--- src/rtl/fifo_rr_scheduler_if.sv ---
// rtl/fifo_rr_scheduler_if.sv - source FIFO and output stream bundle for fifo_rr_scheduler
//
// Groups every non-clock signal of the scheduler.
//   enable_i      : 0 stops new pops; the output register still drains
//   fifo_empty_i  : per-source FIFO empty flag
//   fifo_data_i   : per-source FIFO head word, source i at [i*DATA_WIDTH +: DATA_WIDTH]
//   fifo_pop_o    : per-source pop strobe, combinational, at most one-hot
//   out_data_o    : registered output word
//   out_src_o     : source index of out_data_o
//   out_valid_o   : output register holds a word
//   out_ready_i   : downstream accepts the word when out_valid_o & out_ready_i
// The master modport is the scheduler; the slave modport is the FIFOs plus the downstream link.
interface fifo_rr_scheduler_if #(
  parameter int DATA_WIDTH = 4,
  parameter int N_PORTS    = 4
);
  localparam int SRC_W = $clog2(N_PORTS);

  logic                          enable_i;
  logic [N_PORTS-1:0]            fifo_empty_i;
  logic [N_PORTS*DATA_WIDTH-1:0] fifo_data_i;
  logic [N_PORTS-1:0]            fifo_pop_o;
  logic [DATA_WIDTH-1:0]         out_data_o;
  logic [SRC_W-1:0]              out_src_o;
  logic                          out_valid_o;
  logic                          out_ready_i;

  modport master (
    input  enable_i, fifo_empty_i, fifo_data_i, out_ready_i,
    output fifo_pop_o, out_data_o, out_src_o, out_valid_o
  );

  modport slave (
    output enable_i, fifo_empty_i, fifo_data_i, out_ready_i,
    input  fifo_pop_o, out_data_o, out_src_o, out_valid_o
  );
endinterface

--- src/rtl/fifo_rr_scheduler.sv ---
// rtl/fifo_rr_scheduler.sv - round-robin burst-limited drain of N source FIFOs into one stream
//
// Pops first-word-fall-through source FIFOs under round-robin arbitration, holding a grant for
// up to MAX_BURST consecutive words, and presents the popped word in a one-entry output register.
//   clk_i  : clock, rising edge
//   rstn_i : asynchronous active-low reset
//   bus    : fifo_rr_scheduler_if.master (FIFO pop/empty/data, output valid/ready stream, enable)
module fifo_rr_scheduler #(
  parameter int DATA_WIDTH = 4,
  parameter int N_PORTS    = 4,
  parameter int MAX_BURST  = 2
) (
  input  logic                 clk_i,
  input  logic                 rstn_i,
  fifo_rr_scheduler_if.master  bus
);

  localparam int SRC_W  = $clog2(N_PORTS);
  localparam int BCNT_W = $clog2(MAX_BURST + 1);

  typedef enum logic {IDLE, SERVE} state_t;

  state_t            state_q, state_d;
  logic [SRC_W-1:0]  rr_ptr_q, rr_ptr_d;
  logic [SRC_W-1:0]  cur_src_q, cur_src_d;
  logic [BCNT_W-1:0] burst_cnt_q, burst_cnt_d;

  logic              load_en;
  logic [SRC_W-1:0]  search_start;
  logic [SRC_W-1:0]  search_idx;
  logic              found;
  logic [SRC_W-1:0]  winner;
  logic              pop_en;
  logic [SRC_W-1:0]  pop_idx;
  logic [N_PORTS-1:0] pop_vec;

  // Explicit compare so non-power-of-two N_PORTS wraps to 0 instead of overflowing into unused codes.
  function automatic logic [SRC_W-1:0] wrap_inc(input logic [SRC_W-1:0] v);
    if (v == SRC_W'(N_PORTS - 1)) begin
      return '0;
    end
    return v + SRC_W'(1);
  endfunction

  // A new word may enter the output register only if it is empty or being drained this cycle.
  assign load_en = bus.enable_i & (~bus.out_valid_o | bus.out_ready_i);

  // In SERVE the search is only consumed when cur_src has run dry, so it starts one past cur_src.
  always_comb begin
    search_start = (state_q == SERVE) ? wrap_inc(cur_src_q) : rr_ptr_q;
    found        = 1'b0;
    winner       = '0;
    search_idx   = search_start;
    for (int i = 0; i < N_PORTS; i++) begin
      if (!found && !bus.fifo_empty_i[search_idx]) begin
        found  = 1'b1;
        winner = search_idx;
      end
      search_idx = wrap_inc(search_idx);
    end
  end

  always_comb begin
    state_d     = state_q;
    rr_ptr_d    = rr_ptr_q;
    cur_src_d   = cur_src_q;
    burst_cnt_d = burst_cnt_q;
    pop_en      = 1'b0;
    pop_idx     = cur_src_q;

    case (state_q)
      IDLE: begin
        if (load_en && found) begin
          pop_en      = 1'b1;
          pop_idx     = winner;
          cur_src_d   = winner;
          burst_cnt_d = BCNT_W'(1);
          if (MAX_BURST == 1) begin
            rr_ptr_d = wrap_inc(winner);
          end else begin
            state_d = SERVE;
          end
        end
      end

      SERVE: begin
        // With load_en low the lock is simply held, so back-pressure never costs the grant.
        if (load_en) begin
          if (!bus.fifo_empty_i[cur_src_q]) begin
            pop_en      = 1'b1;
            pop_idx     = cur_src_q;
            burst_cnt_d = burst_cnt_q + BCNT_W'(1);
            if (burst_cnt_q + BCNT_W'(1) == BCNT_W'(MAX_BURST)) begin
              rr_ptr_d = wrap_inc(cur_src_q);
              state_d  = IDLE;
            end
          end else begin
            // Early end: re-arbitrate in the same cycle so the grant change costs no bubble.
            rr_ptr_d = wrap_inc(cur_src_q);
            if (found) begin
              pop_en      = 1'b1;
              pop_idx     = winner;
              cur_src_d   = winner;
              burst_cnt_d = BCNT_W'(1);
              if (MAX_BURST == 1) begin
                rr_ptr_d = wrap_inc(winner);
                state_d  = IDLE;
              end
            end else begin
              state_d = IDLE;
            end
          end
        end
      end

      default: state_d = IDLE;
    endcase
  end

  always_comb begin
    pop_vec = '0;
    if (rstn_i && pop_en) begin
      pop_vec[pop_idx] = 1'b1;
    end
  end

  assign bus.fifo_pop_o = pop_vec;

  always_ff @(posedge clk_i or negedge rstn_i) begin
    if (!rstn_i) begin
      state_q     <= IDLE;
      rr_ptr_q    <= '0;
      cur_src_q   <= '0;
      burst_cnt_q <= '0;
    end else begin
      state_q     <= state_d;
      rr_ptr_q    <= rr_ptr_d;
      cur_src_q   <= cur_src_d;
      burst_cnt_q <= burst_cnt_d;
    end
  end

  // Output register: loads on a pop, otherwise empties once the downstream takes the word
  // (also with enable_i low, so a held word always drains).
  always_ff @(posedge clk_i or negedge rstn_i) begin
    if (!rstn_i) begin
      bus.out_valid_o <= 1'b0;
      bus.out_data_o  <= '0;
      bus.out_src_o   <= '0;
    end else if (pop_en) begin
      bus.out_valid_o <= 1'b1;
      bus.out_data_o  <= bus.fifo_data_i[int'(pop_idx)*DATA_WIDTH +: DATA_WIDTH];
      bus.out_src_o   <= pop_idx;
    end else if (bus.out_ready_i) begin
      bus.out_valid_o <= 1'b0;
    end
  end

endmodule

--- src/flat_wrapper.sv ---
// flat-port wrapper written by rule: the top's interface ports become plain ports
module fifo_rr_scheduler_flat 
#(
  parameter int DATA_WIDTH = 4,
  parameter int N_PORTS    = 4,
  parameter int MAX_BURST  = 2
)
  (clk_i, rstn_i, bus_enable_i, bus_fifo_empty_i, bus_fifo_data_i, bus_out_ready_i, bus_fifo_pop_o, bus_out_data_o, bus_out_src_o, bus_out_valid_o);
  fifo_rr_scheduler_if #(.DATA_WIDTH(DATA_WIDTH), .N_PORTS(N_PORTS)) bus_i ();
  input  logic clk_i;
  input  logic rstn_i;
  input wire logic [$bits(bus_i.enable_i)-1:0] bus_enable_i;
  input wire logic [$bits(bus_i.fifo_empty_i)-1:0] bus_fifo_empty_i;
  input wire logic [$bits(bus_i.fifo_data_i)-1:0] bus_fifo_data_i;
  input wire logic [$bits(bus_i.out_ready_i)-1:0] bus_out_ready_i;
  output wire logic [$bits(bus_i.fifo_pop_o)-1:0] bus_fifo_pop_o;
  output wire logic [$bits(bus_i.out_data_o)-1:0] bus_out_data_o;
  output wire logic [$bits(bus_i.out_src_o)-1:0] bus_out_src_o;
  output wire logic [$bits(bus_i.out_valid_o)-1:0] bus_out_valid_o;
  assign bus_i.enable_i = bus_enable_i;
  assign bus_i.fifo_empty_i = bus_fifo_empty_i;
  assign bus_i.fifo_data_i = bus_fifo_data_i;
  assign bus_i.out_ready_i = bus_out_ready_i;
  assign bus_fifo_pop_o = bus_i.fifo_pop_o;
  assign bus_out_data_o = bus_i.out_data_o;
  assign bus_out_src_o = bus_i.out_src_o;
  assign bus_out_valid_o = bus_i.out_valid_o;
  fifo_rr_scheduler #(.DATA_WIDTH(DATA_WIDTH), .N_PORTS(N_PORTS), .MAX_BURST(MAX_BURST)) u_core (.clk_i(clk_i), .rstn_i(rstn_i), .bus(bus_i));
endmodule
--- config.mk ---
export PLATFORM = asap7
export DESIGN_NAME = fifo_rr_scheduler_flat
export DESIGN_NICKNAME = d
export VERILOG_FILES = /design/src/rtl/fifo_rr_scheduler_if.sv /design/src/rtl/fifo_rr_scheduler.sv /design/src/flat_wrapper.sv
export SDC_FILE = /design/constraint.sdc
export NUM_CORES = 1
export LEC_CHECK = 0
export BUFFER_PORTS_ARGS = -buffer_cell BUFx2_ASAP7_75t_R
export CAP_MARGIN = 20
export CORE_ASPECT_RATIO = 0.6
export CORE_MARGIN = 1.5
export CORE_UTILIZATION = 30
export CORNER = TC
export DETAILED_ROUTE_END_ITERATION = 12
export GPL_TIMING_DRIVEN = 0
export PLACE_DENSITY = 0.51
export SYNTH_ARGS = -nofsm -noshare
export SYNTH_HDL_FRONTEND = slang
export SYNTH_SLANG_ARGS = --single-unit
export TNS_END_PERCENT = 5
--- constraint.sdc ---
# times in ps, capacitances in fF
create_clock -name clk_i -period 922 [get_ports clk_i]
set_clock_uncertainty 10 [all_clocks]
set_input_delay 0 -clock clk_i [delete_from_list [all_inputs] [get_ports clk_i]]
set_output_delay 0 -clock clk_i [all_outputs]
set_load 1 [all_outputs]
==> flow_metrics.env, run 1 <==
export IMPL_status="finished, final reports clean"
export IMPL_initial_core_util_pct=32.2
export IMPL_synth_xor_area_share_pct=0.960
export IMPL_post_dp_hpwl_microns=317
export IMPL_holdWs_ps=2.80
export IMPL_worstPathMaxFanout=10
export IMPL_p_per_area_nw_per_um2=6080
export IMPL_m2_length_microns=178
export IMPL_final_max_slew_viol_count=0
export IMPL_critPathCaptureType="register"
export IMPL_grt_pass1_wl_microns=652
export IMPL_setup_viol=0
export IMPL_max_freq_mhz=2500
export IMPL_hold_viol_final=0
export IMPL_grtUsagem4_pct=1.84
export IMPL_cts_root_buf="BUFx2"
export IMPL_synthesis_instances=127
export IMPL_synth_simple_gate_area_share_pct=28.3
export IMPL_overflow=0
export IMPL_ys_flop_type="DFFASRHQNx1"
export IMPL_routed_wl_microns=393
export IMPL_die_h_microns=8.78
export IMPL_routed_wl_m4_microns=35
export IMPL_drt_iter0_drc=27
export IMPL_path_class="register to register"
export IMPL_dr_pass1_iters=2
export IMPL_synthAdderAreaFrac_pct=0
export IMPL_grt_use_m2_pct=11.1
export IMPL_synth_distinct_cells=32
export IMPL_ios=35
export IMPL_viasPerCell=5.95
export IMPL_drc=0
export IMPL_grt_max_degree=15
export IMPL_wl_m3_microns=161
export IMPL_min_period_ps=400
export IMPL_via_count=1404
export IMPL_crit_path_frequent_cell="BUFx2"
export IMPL_yosysTopAreaCell="DFFASRHQNx1"
export IMPL_cp_cell_sequence="OAI21x1 -> OR2x2 -> AO221x1 -> OR5x1 -> BUFx6f -> NAND2x2 -> BUFx12f -> AO211x2 -> BUFx2 -> AO31x2 -> BUFx2"
export IMPL_die_w_microns=12.6
export IMPL_synth_compound_area_share_pct=28.6
export IMPL_clock_latency_ps=42
export IMPL_dieArea_sq_um=111
export IMPL_cts_tree="built"
export IMPL_synth_seq_area_share_pct=31.8
export IMPL_fillers=279
export IMPL_cts_buffers=3
export IMPL_synth_area_leaders="DFFASRHQNx1 32%, AO211x2 5.6%, AO31x2 5.6%"
export IMPL_diodes=0
export IMPL_drive_gt1_share_pct=49.0
export IMPL_cap_viol_max_count=0
export IMPL_io_buffers=34
export IMPL_ctsResizeCount=0
export IMPL_required_ps=938
export IMPL_clock_sinks=14
export IMPL_fin_nets=221
export IMPL_syn_avg_cell_area_sq_um=0.132
export IMPL_max_stage_delay_ps=73
export IMPL_std_cell_rows=20
export IMPL_finalCritPeriodShare_pct=43.4
export IMPL_grt_pass1_vias=1325
export IMPL_synth_comb_area_leader="compound AO/OA/AOI/OAI gates"
export IMPL_rsz0062_at_grt="no"
export IMPL_busiest_layer="M2"
export IMPL_tns_ps=0
export IMPL_p_leak_nw=15.4
export IMPL_wl_per_cell_microns=1.67
export IMPL_ir_drop_uv=1600
export IMPL_crit_path_top_delay_cell="DFFASRHQNx1"
export IMPL_use_m3_pct=7.50
export IMPL_place_gp_congestion=0.525
export IMPL_postCtsSetupBuffers=0
export IMPL_cts_path_max_buffers=2
export IMPL_area_growth_synth_to_final_pct=35.4
export IMPL_tightest_slew_ps=77.8
export IMPL_netlist_area_sq_um=16.7
export IMPL_ys_ff_latch=14
export IMPL_ant_nets=0
export IMPL_core_area_sq_um=51.9
export IMPL_cts_htree_levels=1
export IMPL_clkTransAtPathRegs_ps=26
export IMPL_synthArstFlopShare_pct=100
export IMPL_yosys_area_top_type_share_pct=31.8
export IMPL_hold_path_class="input pin to register"
export IMPL_critPathLaunchType="register"
export IMPL_slew_headroom_pct=75.7
export IMPL_grt_use_total_pct=4.46
export IMPL_ys_warn_count=1
export IMPL_worstPathArrival_ps=416
worst max-delay path: cells and delay by family (launching register included):
kind | cells | cell delay (ps)
buffers and inverters | 4 | 84
AO/OA/AOI/OAI | 4 | 111
flip-flops | 1 | 73
AND/OR/NAND/NOR | 3 | 101
power by group:
| part | total [W] | switching (W) | internal, W |
|---|---|---|---|
| sequential | 0.0000353 | 0.00000622 | 0.0000290 |
| combinational | 0.0000896 | 0.0000422 | 0.0000474 |
| clock | 0.0000127 | 0.00000576 | 0.00000695 |
| total | 0.000138 | 0.0000542 | 0.0000833 |
timing repair:
action                                 4_1_cts  5_1_grt
hold buffers                                18        0
endpoints found under the hold margin       19        0
setup endpoints to repair                    0        0
cell usage in the layout (no fill, tap or decap), types with 2 or more instances in the layout:
master       instances
AND5x1               2
OR2x2                2
NOR2x1               3
AND2x2              10
AO31x2               4
OAI21x1              3
AND3x1               9
AO21x1               2
OR3x1                6
NAND2x1             10
AO221x1              5
OR4x1                2
TIEHIx1             14
INVx1               21
AOI211x1             2
AND4x1               4
DFFASRHQNx1         14
BUFx2               58
AO211x2              4
OA21x2               8
state kept, by name, indices dropped and copies added, names as in the netlist:
name	cells
u_core.burst_cnt_q	2
u_core.rr_ptr_q	2
u_core.bus.out_valid_o	1
u_core.bus.out_data_o	4
u_core.cur_src_q	2
u_core.bus.out_src_o	2
u_core.state_q	1
synth_stat cells, types with 2 or more instances:
master	n
INVx1	21
DFFASRHQNx1	14
AND2x2	10
NAND2x1	10
AND3x1	9
OA21x2	8
OR3x1	6
AO221x1	5
AND4x1	4
AO211x2	4
AO31x2	4
BUFx2	3
NOR2x1	3
OAI21x1	3
AND5x1	2
AO21x1	2
AOI211x1	2
OR2x2	2
OR4x1	2
cell families after synthesis:
group                     Yosys count
and+or+nand+nor                    51
other                               1
DFF                                14
xor gates and xnor gates            1
buffers and inverters              28
AOI/OAI and AO/OA                  32
stage by stage:
step	utilization [%]	instances	cell area (sq um)	total power, W	worst slack [ps]
floorplan	-	140	17.3	0.000104	580
global placement	40.3	214	20.9	0.000118	556
detailed placement	40.3	214	20.9	0.000119	557
CTS	43.6	236	22.6	0.000138	522
finish	43.6	236	22.6	0.000138	522
global route	43.6	236	22.6	0.000144	511
final timing paths:
kind	from	endpoint	cells past startpoint	slack [ps]
setup / recovery	u_core.bus.out_valid_o	u_core.bus.out_data_o[0]	11	522
hold / removal	bus_enable_i	u_core.burst_cnt_q[0]	5	3
setup reg to reg	u_core.bus.out_valid_o	u_core.bus.out_data_o[0]	11	522
hold reg to reg	u_core.burst_cnt_q[0]	u_core.burst_cnt_q[0]	1	52
max in group asynchronous	rstn_i	u_core.cur_src_q[1]	4	873
min in group asynchronous	rstn_i	u_core.bus.out_valid_o	4	4
per-layer routing:
metal | vias to the layer above | part of all wire [%]
M1 | 571 | -
M2 | 740 | 45
M3 | 75 | 41
M4 | 18 | 8.9
M5 | 0 | 4.3
M6 | 0 | 0
M7 | - | 0
cell type report:
class                   instances  area [sq um]  share of cell area, %
multi-input cells              84          9.67                   42.7
flip-flops and latches         14          5.31                   23.5
repair buffers                 52          3.79                   16.8
well taps                      40          1.17                   5.15
inverters                      22         0.977                   4.32
plain buffers                   6         0.714                   3.16
tie cells                      14         0.612                   2.71
clock buffers                   4         0.394                   1.74
Note: power is estimated with default switching activity, not from simulation.
==> run 2, diff against run 1 <==
Settings changed: ABC_AREA set to 1, PLACE_DENSITY 0.51 to 0.49.
Clock period 922 ps to 400 ps, I/O delays scaled along.
==> run 2 against run 1 <==
Compared with the run above:
- the flow now finishes with violations (setup timing)
- sequential cell count stayed put
- worst setup slack worse by 590 ps
- critical path type is now register to output port
- sequential share of layout area is 8.7 points lower
- routed wire length is 49% higher
- synthesized cell count is 55% higher
- critical path depth is 4 higher
- largest cell class unchanged
- core utilization is 2.8 points higher
- count of clock-buffer cells in the layout stayed put
- register-to-register slack worse by 590 ps
- die area is 30% higher
- via count is 56% higher
- hold slack better by 5.9 ps
==> flow_metrics.env, run 2 <==
export IMPL_setup_ws_ps=-72.7
export IMPL_grt_pass1_wl_microns=988
export IMPL_slew_headroom_pct=79.3
export IMPL_yosys_area_top_type_share_pct=22.1
export IMPL_yosys_top_cells_count="34 x OAI21x1, 29 x AOI21x1, 26 x NOR2x1"
export IMPL_place_gp_congestion=0.505
export IMPL_setup_viol=12
export IMPL_finalCritPeriodShare_pct=118
export IMPL_drive_gt1_share_pct=48.5
export IMPL_hold_path_class="input pin to register"
export IMPL_diodes=0
export IMPL_cts_path_max_buffers=2
export IMPL_netlist_area_sq_um=24.0
export IMPL_final_max_slew_viol_count=0
export IMPL_ios=35
export IMPL_final_util_pct=46.4
export IMPL_dp_slack_ps=-127
export IMPL_fillers=402
export IMPL_holdPathStages=7
export IMPL_yosysTopAreaCell="DFFASRHQNx1"
export IMPL_drt_iter0_drc=16
export IMPL_grt_max_degree=15
export IMPL_clock_sinks=14
export IMPL_fin_nets=351
export IMPL_cts_htree_levels=1
export IMPL_final_common_cell="BUFx2"
export IMPL_rsz0062_at_grt="yes"
export IMPL_overflow=0
export IMPL_via_count=2186
export IMPL_min_period_ps=473
export IMPL_synth_seq_area_share_pct=22.1
export IMPL_critPathLaunchType="register"
export IMPL_drc=0
export IMPL_io_buffers=34
export IMPL_die_h_microns=9.93
export IMPL_max_freq_mhz=2120
export IMPL_critPathCaptureType="output port"
export IMPL_synth_distinct_cells=28
export IMPL_ys_ff_latch=14
export IMPL_ant_nets=0
export IMPL_dp_cells=294
export IMPL_rr_worst_depth=18
export IMPL_multi_input_area_sq_um=17.2
export IMPL_tightest_slew_ps=66.3
export IMPL_violations="setup timing"
export IMPL_area_growth_synth_to_final_pct=49.9
export IMPL_stdcell_count=376
export IMPL_wl_per_cell_microns=1.56
export IMPL_worstPathMaxFanout=6
export IMPL_die_w_microns=14.6
export IMPL_required_ps=390
export IMPL_synth_area_leaders="DFFASRHQNx1 22%, OAI21x1 16%, AOI21x1 14%"
export IMPL_final_cell_mix="74 x BUFx2, 34 x OAI21x1, 33 x BUFx3, 29 x AOI21x1, 24 x NOR2x1"
export IMPL_std_cell_rows=25
export IMPL_clock_latency_ps=50
export IMPL_path_class="register to output port"
export IMPL_ys_flop_type="DFFASRHQNx1"
export IMPL_largest_register="u_core.bus.out_data_o"
export IMPL_cts_buffers=3
export IMPL_largest_reg_flops=4
export IMPL_dieArea_sq_um=145
export IMPL_synthesis_instances=197
export IMPL_syn_avg_cell_area_sq_um=0.122
export IMPL_viasPerCell=5.81
export IMPL_initial_core_util_pct=31.0
export IMPL_routed_wl_microns=587
export IMPL_hold_viol_final=0
export IMPL_status="finished with violations"
export IMPL_grt_use_total_pct=5.24
export IMPL_worstPathArrival_ps=463
export IMPL_cts_tree="built"
export IMPL_core_area_sq_um=77.6
export IMPL_clkTransAtPathRegs_ps=19
export IMPL_synth_most_common_cell="OAI21x1"
export IMPL_ys_warn_count=1
export IMPL_cap_viol_max_count=0
export IMPL_post_dp_hpwl_microns=435
export IMPL_regArea_sq_um=5.31
export IMPL_synthArstFlopShare_pct=100
export IMPL_dr_pass1_iters=4
export IMPL_cts_root_buf="BUFx4"
export IMPL_grt_pass1_vias=2110
-- run 2: cell types whose count changed after synthesis, sizes merged, moves of 5 or more --
cell / previous run / this run
OAI21: 3 / 34
NAND2: 11 / 24
AND3: 9 / 2
AO221: 5 / 0
NOR2: 3 / 33
AO21: 2 / 7
AOI21: 1 / 29
OR3: 6 / 1
-- run 2: worst max-delay path, cell delays in order (launching register included) --
cell         delay (ps)
DFFASRHQNx1          61
BUFx12               32
NOR2x2               23
INVx5                14
NAND2x2              26
NOR2x1               21
OAI21x1              24
AOI21x1              24
NAND2x2              21
OAI21x1              19
AOI21x1              27
NOR2x1               21
NOR2x2               21
BUFx3                22
AND4x1               31
BUFx3                20
-- run 2: logic make-up (layout without fill, tap and decap cells) --
family	Yosys count	count (layout)	synth area share, %
flops	14	14	22.1
xor+xnor	3	3	2.00
compound gates	76	76	35.8
simple gates	74	74	32.3
other cells	1	14	0.182
buf+inv	29	145	7.58
-- run 2: final timing paths --
| check | start | slack (ps) | to |
|---|---|---|---|
| setup / recovery | u_core.state_q | -73 | bus_fifo_pop_o[0] |
| hold reg to reg | u_core.burst_cnt_q[0] | 55 | u_core.burst_cnt_q[0] |
| max in group asynchronous | rstn_i | 343 | u_core.state_q |
| hold / removal | bus_fifo_data_i[5] | 9 | u_core.bus.out_data_o[1] |
| min in group asynchronous | rstn_i | 11 | u_core.bus.out_data_o[3] |
| setup reg to reg | u_core.state_q | -65 | u_core.bus.out_data_o[3] |
-- run 2: through the flow --
step           hold slack [ps]  area (sq um)  setup TNS (ps)
2_1_floorplan            -31.2          24.6            -695
3_3_place_gp              1.88          28.5           -1326
3_5_place_dp              2.14          28.5           -1299
4_1_cts                   7.27          35.6            -491
5_1_grt                   10.9          36.0            -729
6_report                  8.71          36.0            -550
-- run 2: area by class of cell --
type / count / area share, %
multi-input combinational: 153 / 47.8
timing repair buffer: 112 / 25.2
sequential: 14 / 14.7
tap: 50 / 4.05
inverter: 25 / 3.64
tie: 14 / 1.70
buffer: 4 / 1.58
clock buffer: 4 / 1.33
-- run 2: routing by layer --
metal  track usage [%]  vias up  wire [microns]
M5                1.01        0              16
M2                13.2     1177             269
M6                   0        0               0
M4                2.22       18              56
M1                   -      895               -
M3                9.02       96             245
M7                   0        -               0
-- run 2: timing repair --
action | in CTS | in global routing
pin swaps | 25 | 10
setup buffers | 31 | 5
endpoints found under the setup margin | 14 | 12
endpoints found under the hold margin | 19 | 0
resized for setup | 17 | 1
hold buffers | 42 | 0
Power of run 2 is left out: the tool's default activity adds up to more than one toggle a clock period on the data nets, which glitch-free logic cannot reach.
==> run 3, diff against run 2 <==
--- a/config.mk
+++ b/config.mk
@@ -9,4 +9,6 @@
 export BUFFER_PORTS_ARGS = -buffer_cell BUFx2_ASAP7_75t_R
 export CAP_MARGIN = 20
+export CELL_PAD_IN_SITES_DETAIL_PLACEMENT = 2
+export CELL_PAD_IN_SITES_GLOBAL_PLACEMENT = 2
 export CORE_ASPECT_RATIO = 0.6
 export CORE_MARGIN = 1.5
@@ -15,5 +17,5 @@
 export DETAILED_ROUTE_END_ITERATION = 12
 export GPL_TIMING_DRIVEN = 0
-export PLACE_DENSITY = 0.49
+export PLACE_DENSITY = 0.7
 export SYNTH_ARGS = -nofsm -noshare
 export SYNTH_HDL_FRONTEND = slang
==> constraint.sdc (replaced) <==
# times in ps, capacitances in fF
create_clock -name clk_i -period 400 [get_ports clk_i]
set_clock_uncertainty 10 [all_clocks]
set_input_delay 40 -clock clk_i [delete_from_list [all_inputs] [get_ports clk_i]]
set_output_delay 40 -clock clk_i [all_outputs]
set_load 1 [all_outputs]
==> run 3 against run 2 <==
Compared with the run above:
- the flow still finishes with violations (setup timing)
- via count is 2.8% lower
- global-route usage is 0.63 points higher
- die area stayed put
- final area is 8.3% lower
- core utilization is 3.8 points lower
- non-clock buffer count is 39 lower
- sequential share of layout area is 1.3 points higher
- critical path depth is 1 higher
- critical path type unchanged
- largest cell class unchanged
- highest routed layer unchanged
==> flow_metrics.env, run 3 (synthesized netlist as in run 2, its figures left out) <==
export IMPL_cts_htree_levels=1
export IMPL_tightest_slew_ps=80.6
export IMPL_grt_use_total_pct=5.86
export IMPL_drt_iter0_drc=56
export IMPL_path_class="register to output port"
export IMPL_worstPathMaxFanout=7
export IMPL_diodes=0
export IMPL_holdWs_ps=0.823
export IMPL_cts_buffers=3
export IMPL_grt_max_degree=19
export IMPL_final_max_slew_viol_count=0
export IMPL_area_growth_synth_to_final_pct=37.5
export IMPL_final_common_cell="BUFx2"
export IMPL_largest_register="u_core.bus.out_data_o"
export IMPL_viasPerCell=6.32
export IMPL_fin_nets=312
export IMPL_hold_path_class="input pin to async pin"
export IMPL_max_stage_delay_ps=61
export IMPL_worstPathArrival_ps=475
export IMPL_status="finished with violations"
export IMPL_setup_viol=12
export IMPL_cap_viol_max_count=0
export IMPL_use_m3_pct=10.1
export IMPL_ios=35
export IMPL_grt_use_m2_pct=15.4
export IMPL_crit_path_top_delay_cell="DFFASRHQNx1"
export IMPL_finalCritPeriodShare_pct=131
export IMPL_hold_viol_final=0
export IMPL_critPathCaptureType="output port"
export IMPL_cts_root_buf="BUFx4"
export IMPL_die_h_microns=9.93
export IMPL_overflow=0
export IMPL_violations="setup timing"
export IMPL_clkTransAtPathRegs_ps=18
export IMPL_drc=0
export IMPL_place_gp_congestion=0.531
export IMPL_via_count=2124
export IMPL_max_freq_mhz=1910
export IMPL_dr_pass1_iters=2
export IMPL_cts_tree="built"
export IMPL_std_cell_rows=25
export IMPL_rsz0062_at_grt="yes"
export IMPL_initial_core_util_pct=31.0
export IMPL_core_area_sq_um=77.6
export IMPL_required_ps=350
export IMPL_post_dp_hpwl_microns=521
export IMPL_min_period_ps=525
export IMPL_final_util_pct=42.6
export IMPL_routed_wl_microns=680
export IMPL_busiest_layer="M2"
export IMPL_die_w_microns=14.6
export IMPL_critPathLaunchType="register"
export IMPL_path_buf_inv=4
export IMPL_grt_pass1_vias=2046
export IMPL_cts_path_max_buffers=2
export IMPL_fillers=527
export IMPL_clock_sinks=14
export IMPL_grt_pass1_wl_microns=1070
export IMPL_drive_gt1_share_pct=42.3
export IMPL_slew_headroom_pct=74.8
export IMPL_clock_latency_ps=50
export IMPL_cp_cell_sequence="BUFx12 -> NOR2x2 -> INVx5 -> NAND2x2 -> NOR2x1 -> OAI21x1 -> AOI21x1 -> NAND2x2 -> OAI21x1 -> AOI21x1 -> NOR2x1 -> NOR2x2 -> INVx6 -> NOR2x2 -> AND3x2 -> BUFx3"
export IMPL_largest_reg_flops=4
export IMPL_tns_ps=-805
export IMPL_io_buffers=34
export IMPL_grtUsagem4_pct=1.59
export IMPL_cp_top_family="simple AND/OR/NAND/NOR gates"
export IMPL_ant_nets=0
export IMPL_wl_per_cell_microns=2.02
export IMPL_crit_path_frequent_cell="NOR2x2"
export IMPL_final_cell_mix="36 x BUFx2, 34 x OAI21x1, 33 x BUFx3, 29 x AOI21x1, 22 x NOR2x1"
export IMPL_setup_ws_ps=-125
export IMPL_dieArea_sq_um=145
==> run 3: changes by cell type in the layout (fill, tap and decap cells not counted) <==
cell / before / now
NOR2x1: 24 / 22
BUFx2: 74 / 36
NOR2x2: 9 / 11
INVx2: 2 / 3
BUFx8: 1 / 0
INVx4: 0 / 1
INVx1: 20 / 19
INVx5: 2 / 1
BUFx6f: 7 / 6
==> run 3: worst paths after layout <==
kind | startpoint | end | depth (start not counted) | slack, ps
min reg2reg | u_core.bus.out_valid_o | u_core.bus.out_valid_o | 1 | 50
min | rstn_i | u_core.bus.out_data_o[2] | 2 | 0.8
max | u_core.state_q | bus_fifo_pop_o[1] | 16 | -125
min in group clk_i | bus_fifo_data_i[7] | u_core.bus.out_data_o[3] | 3 | 2
max in group asynchronous | rstn_i | u_core.bus.out_src_o[1] | 2 | 356
max reg2reg | u_core.state_q | u_core.bus.out_data_o[3] | 18 | -74
==> run 3: worst reg2reg max path: stages, from the launching register on <==
cell         delay (ps)
DFFASRHQNx1          61
BUFx12               33
NOR2x2               26
INVx5                16
NAND2x2              30
NOR2x1               24
OAI21x1              24
AOI21x1              26
NAND2x2              21
OAI21x1              21
AOI21x1              29
NOR2x1               22
NOR2x2               20
BUFx3                23
BUFx6f               21
NAND2x2              11
NOR2x1               12
NOR2x1               15
AOI21x1              13
==> run 3: through the flow <==
stage	std cells	setup WS [ps]	area (sq um)
2_1_floorplan	210	-104	24.6
3_3_place_gp	294	-170	28.5
3_5_place_dp	294	-173	28.5
4_1_cts	332	-116	32.5
5_1_grt	336	-143	33.1
6_report	336	-125	33.1
==> run 3: what timing repair did <==
item,4_1_cts,5_1_grt
resized for setup,14,5
pin swaps,20,8
endpoints found under the hold margin,15,0
setup endpoints to repair,14,14
hold buffers,2,0
setup buffers,33,4
==> run 3: area by class of cell <==
class	count	area, sq um	area share, %
Buffer	4	0.525	1.59
Clock buffer	3	0.306	0.926
Inverter	25	1.31	3.97
Multi-Input combinational cell	153	17.3	52.4
Sequential cell	14	5.31	16.0
Tap cell	50	1.46	4.41
Tie cell	14	0.612	1.85
Timing Repair Buffer	73	6.21	18.8
==> run 3: layer usage <==
metal | up-vias | wire [microns] | part of all wire [%]
M1 | 816 | - | -
M2 | 1191 | 332 | 49
M3 | 82 | 286 | 42
M4 | 35 | 34 | 5.0
M5 | 0 | 27 | 4.0
M6 | 0 | 0 | 0
M7 | - | 0 | 0
Power of run 3 is left out for the same reason.
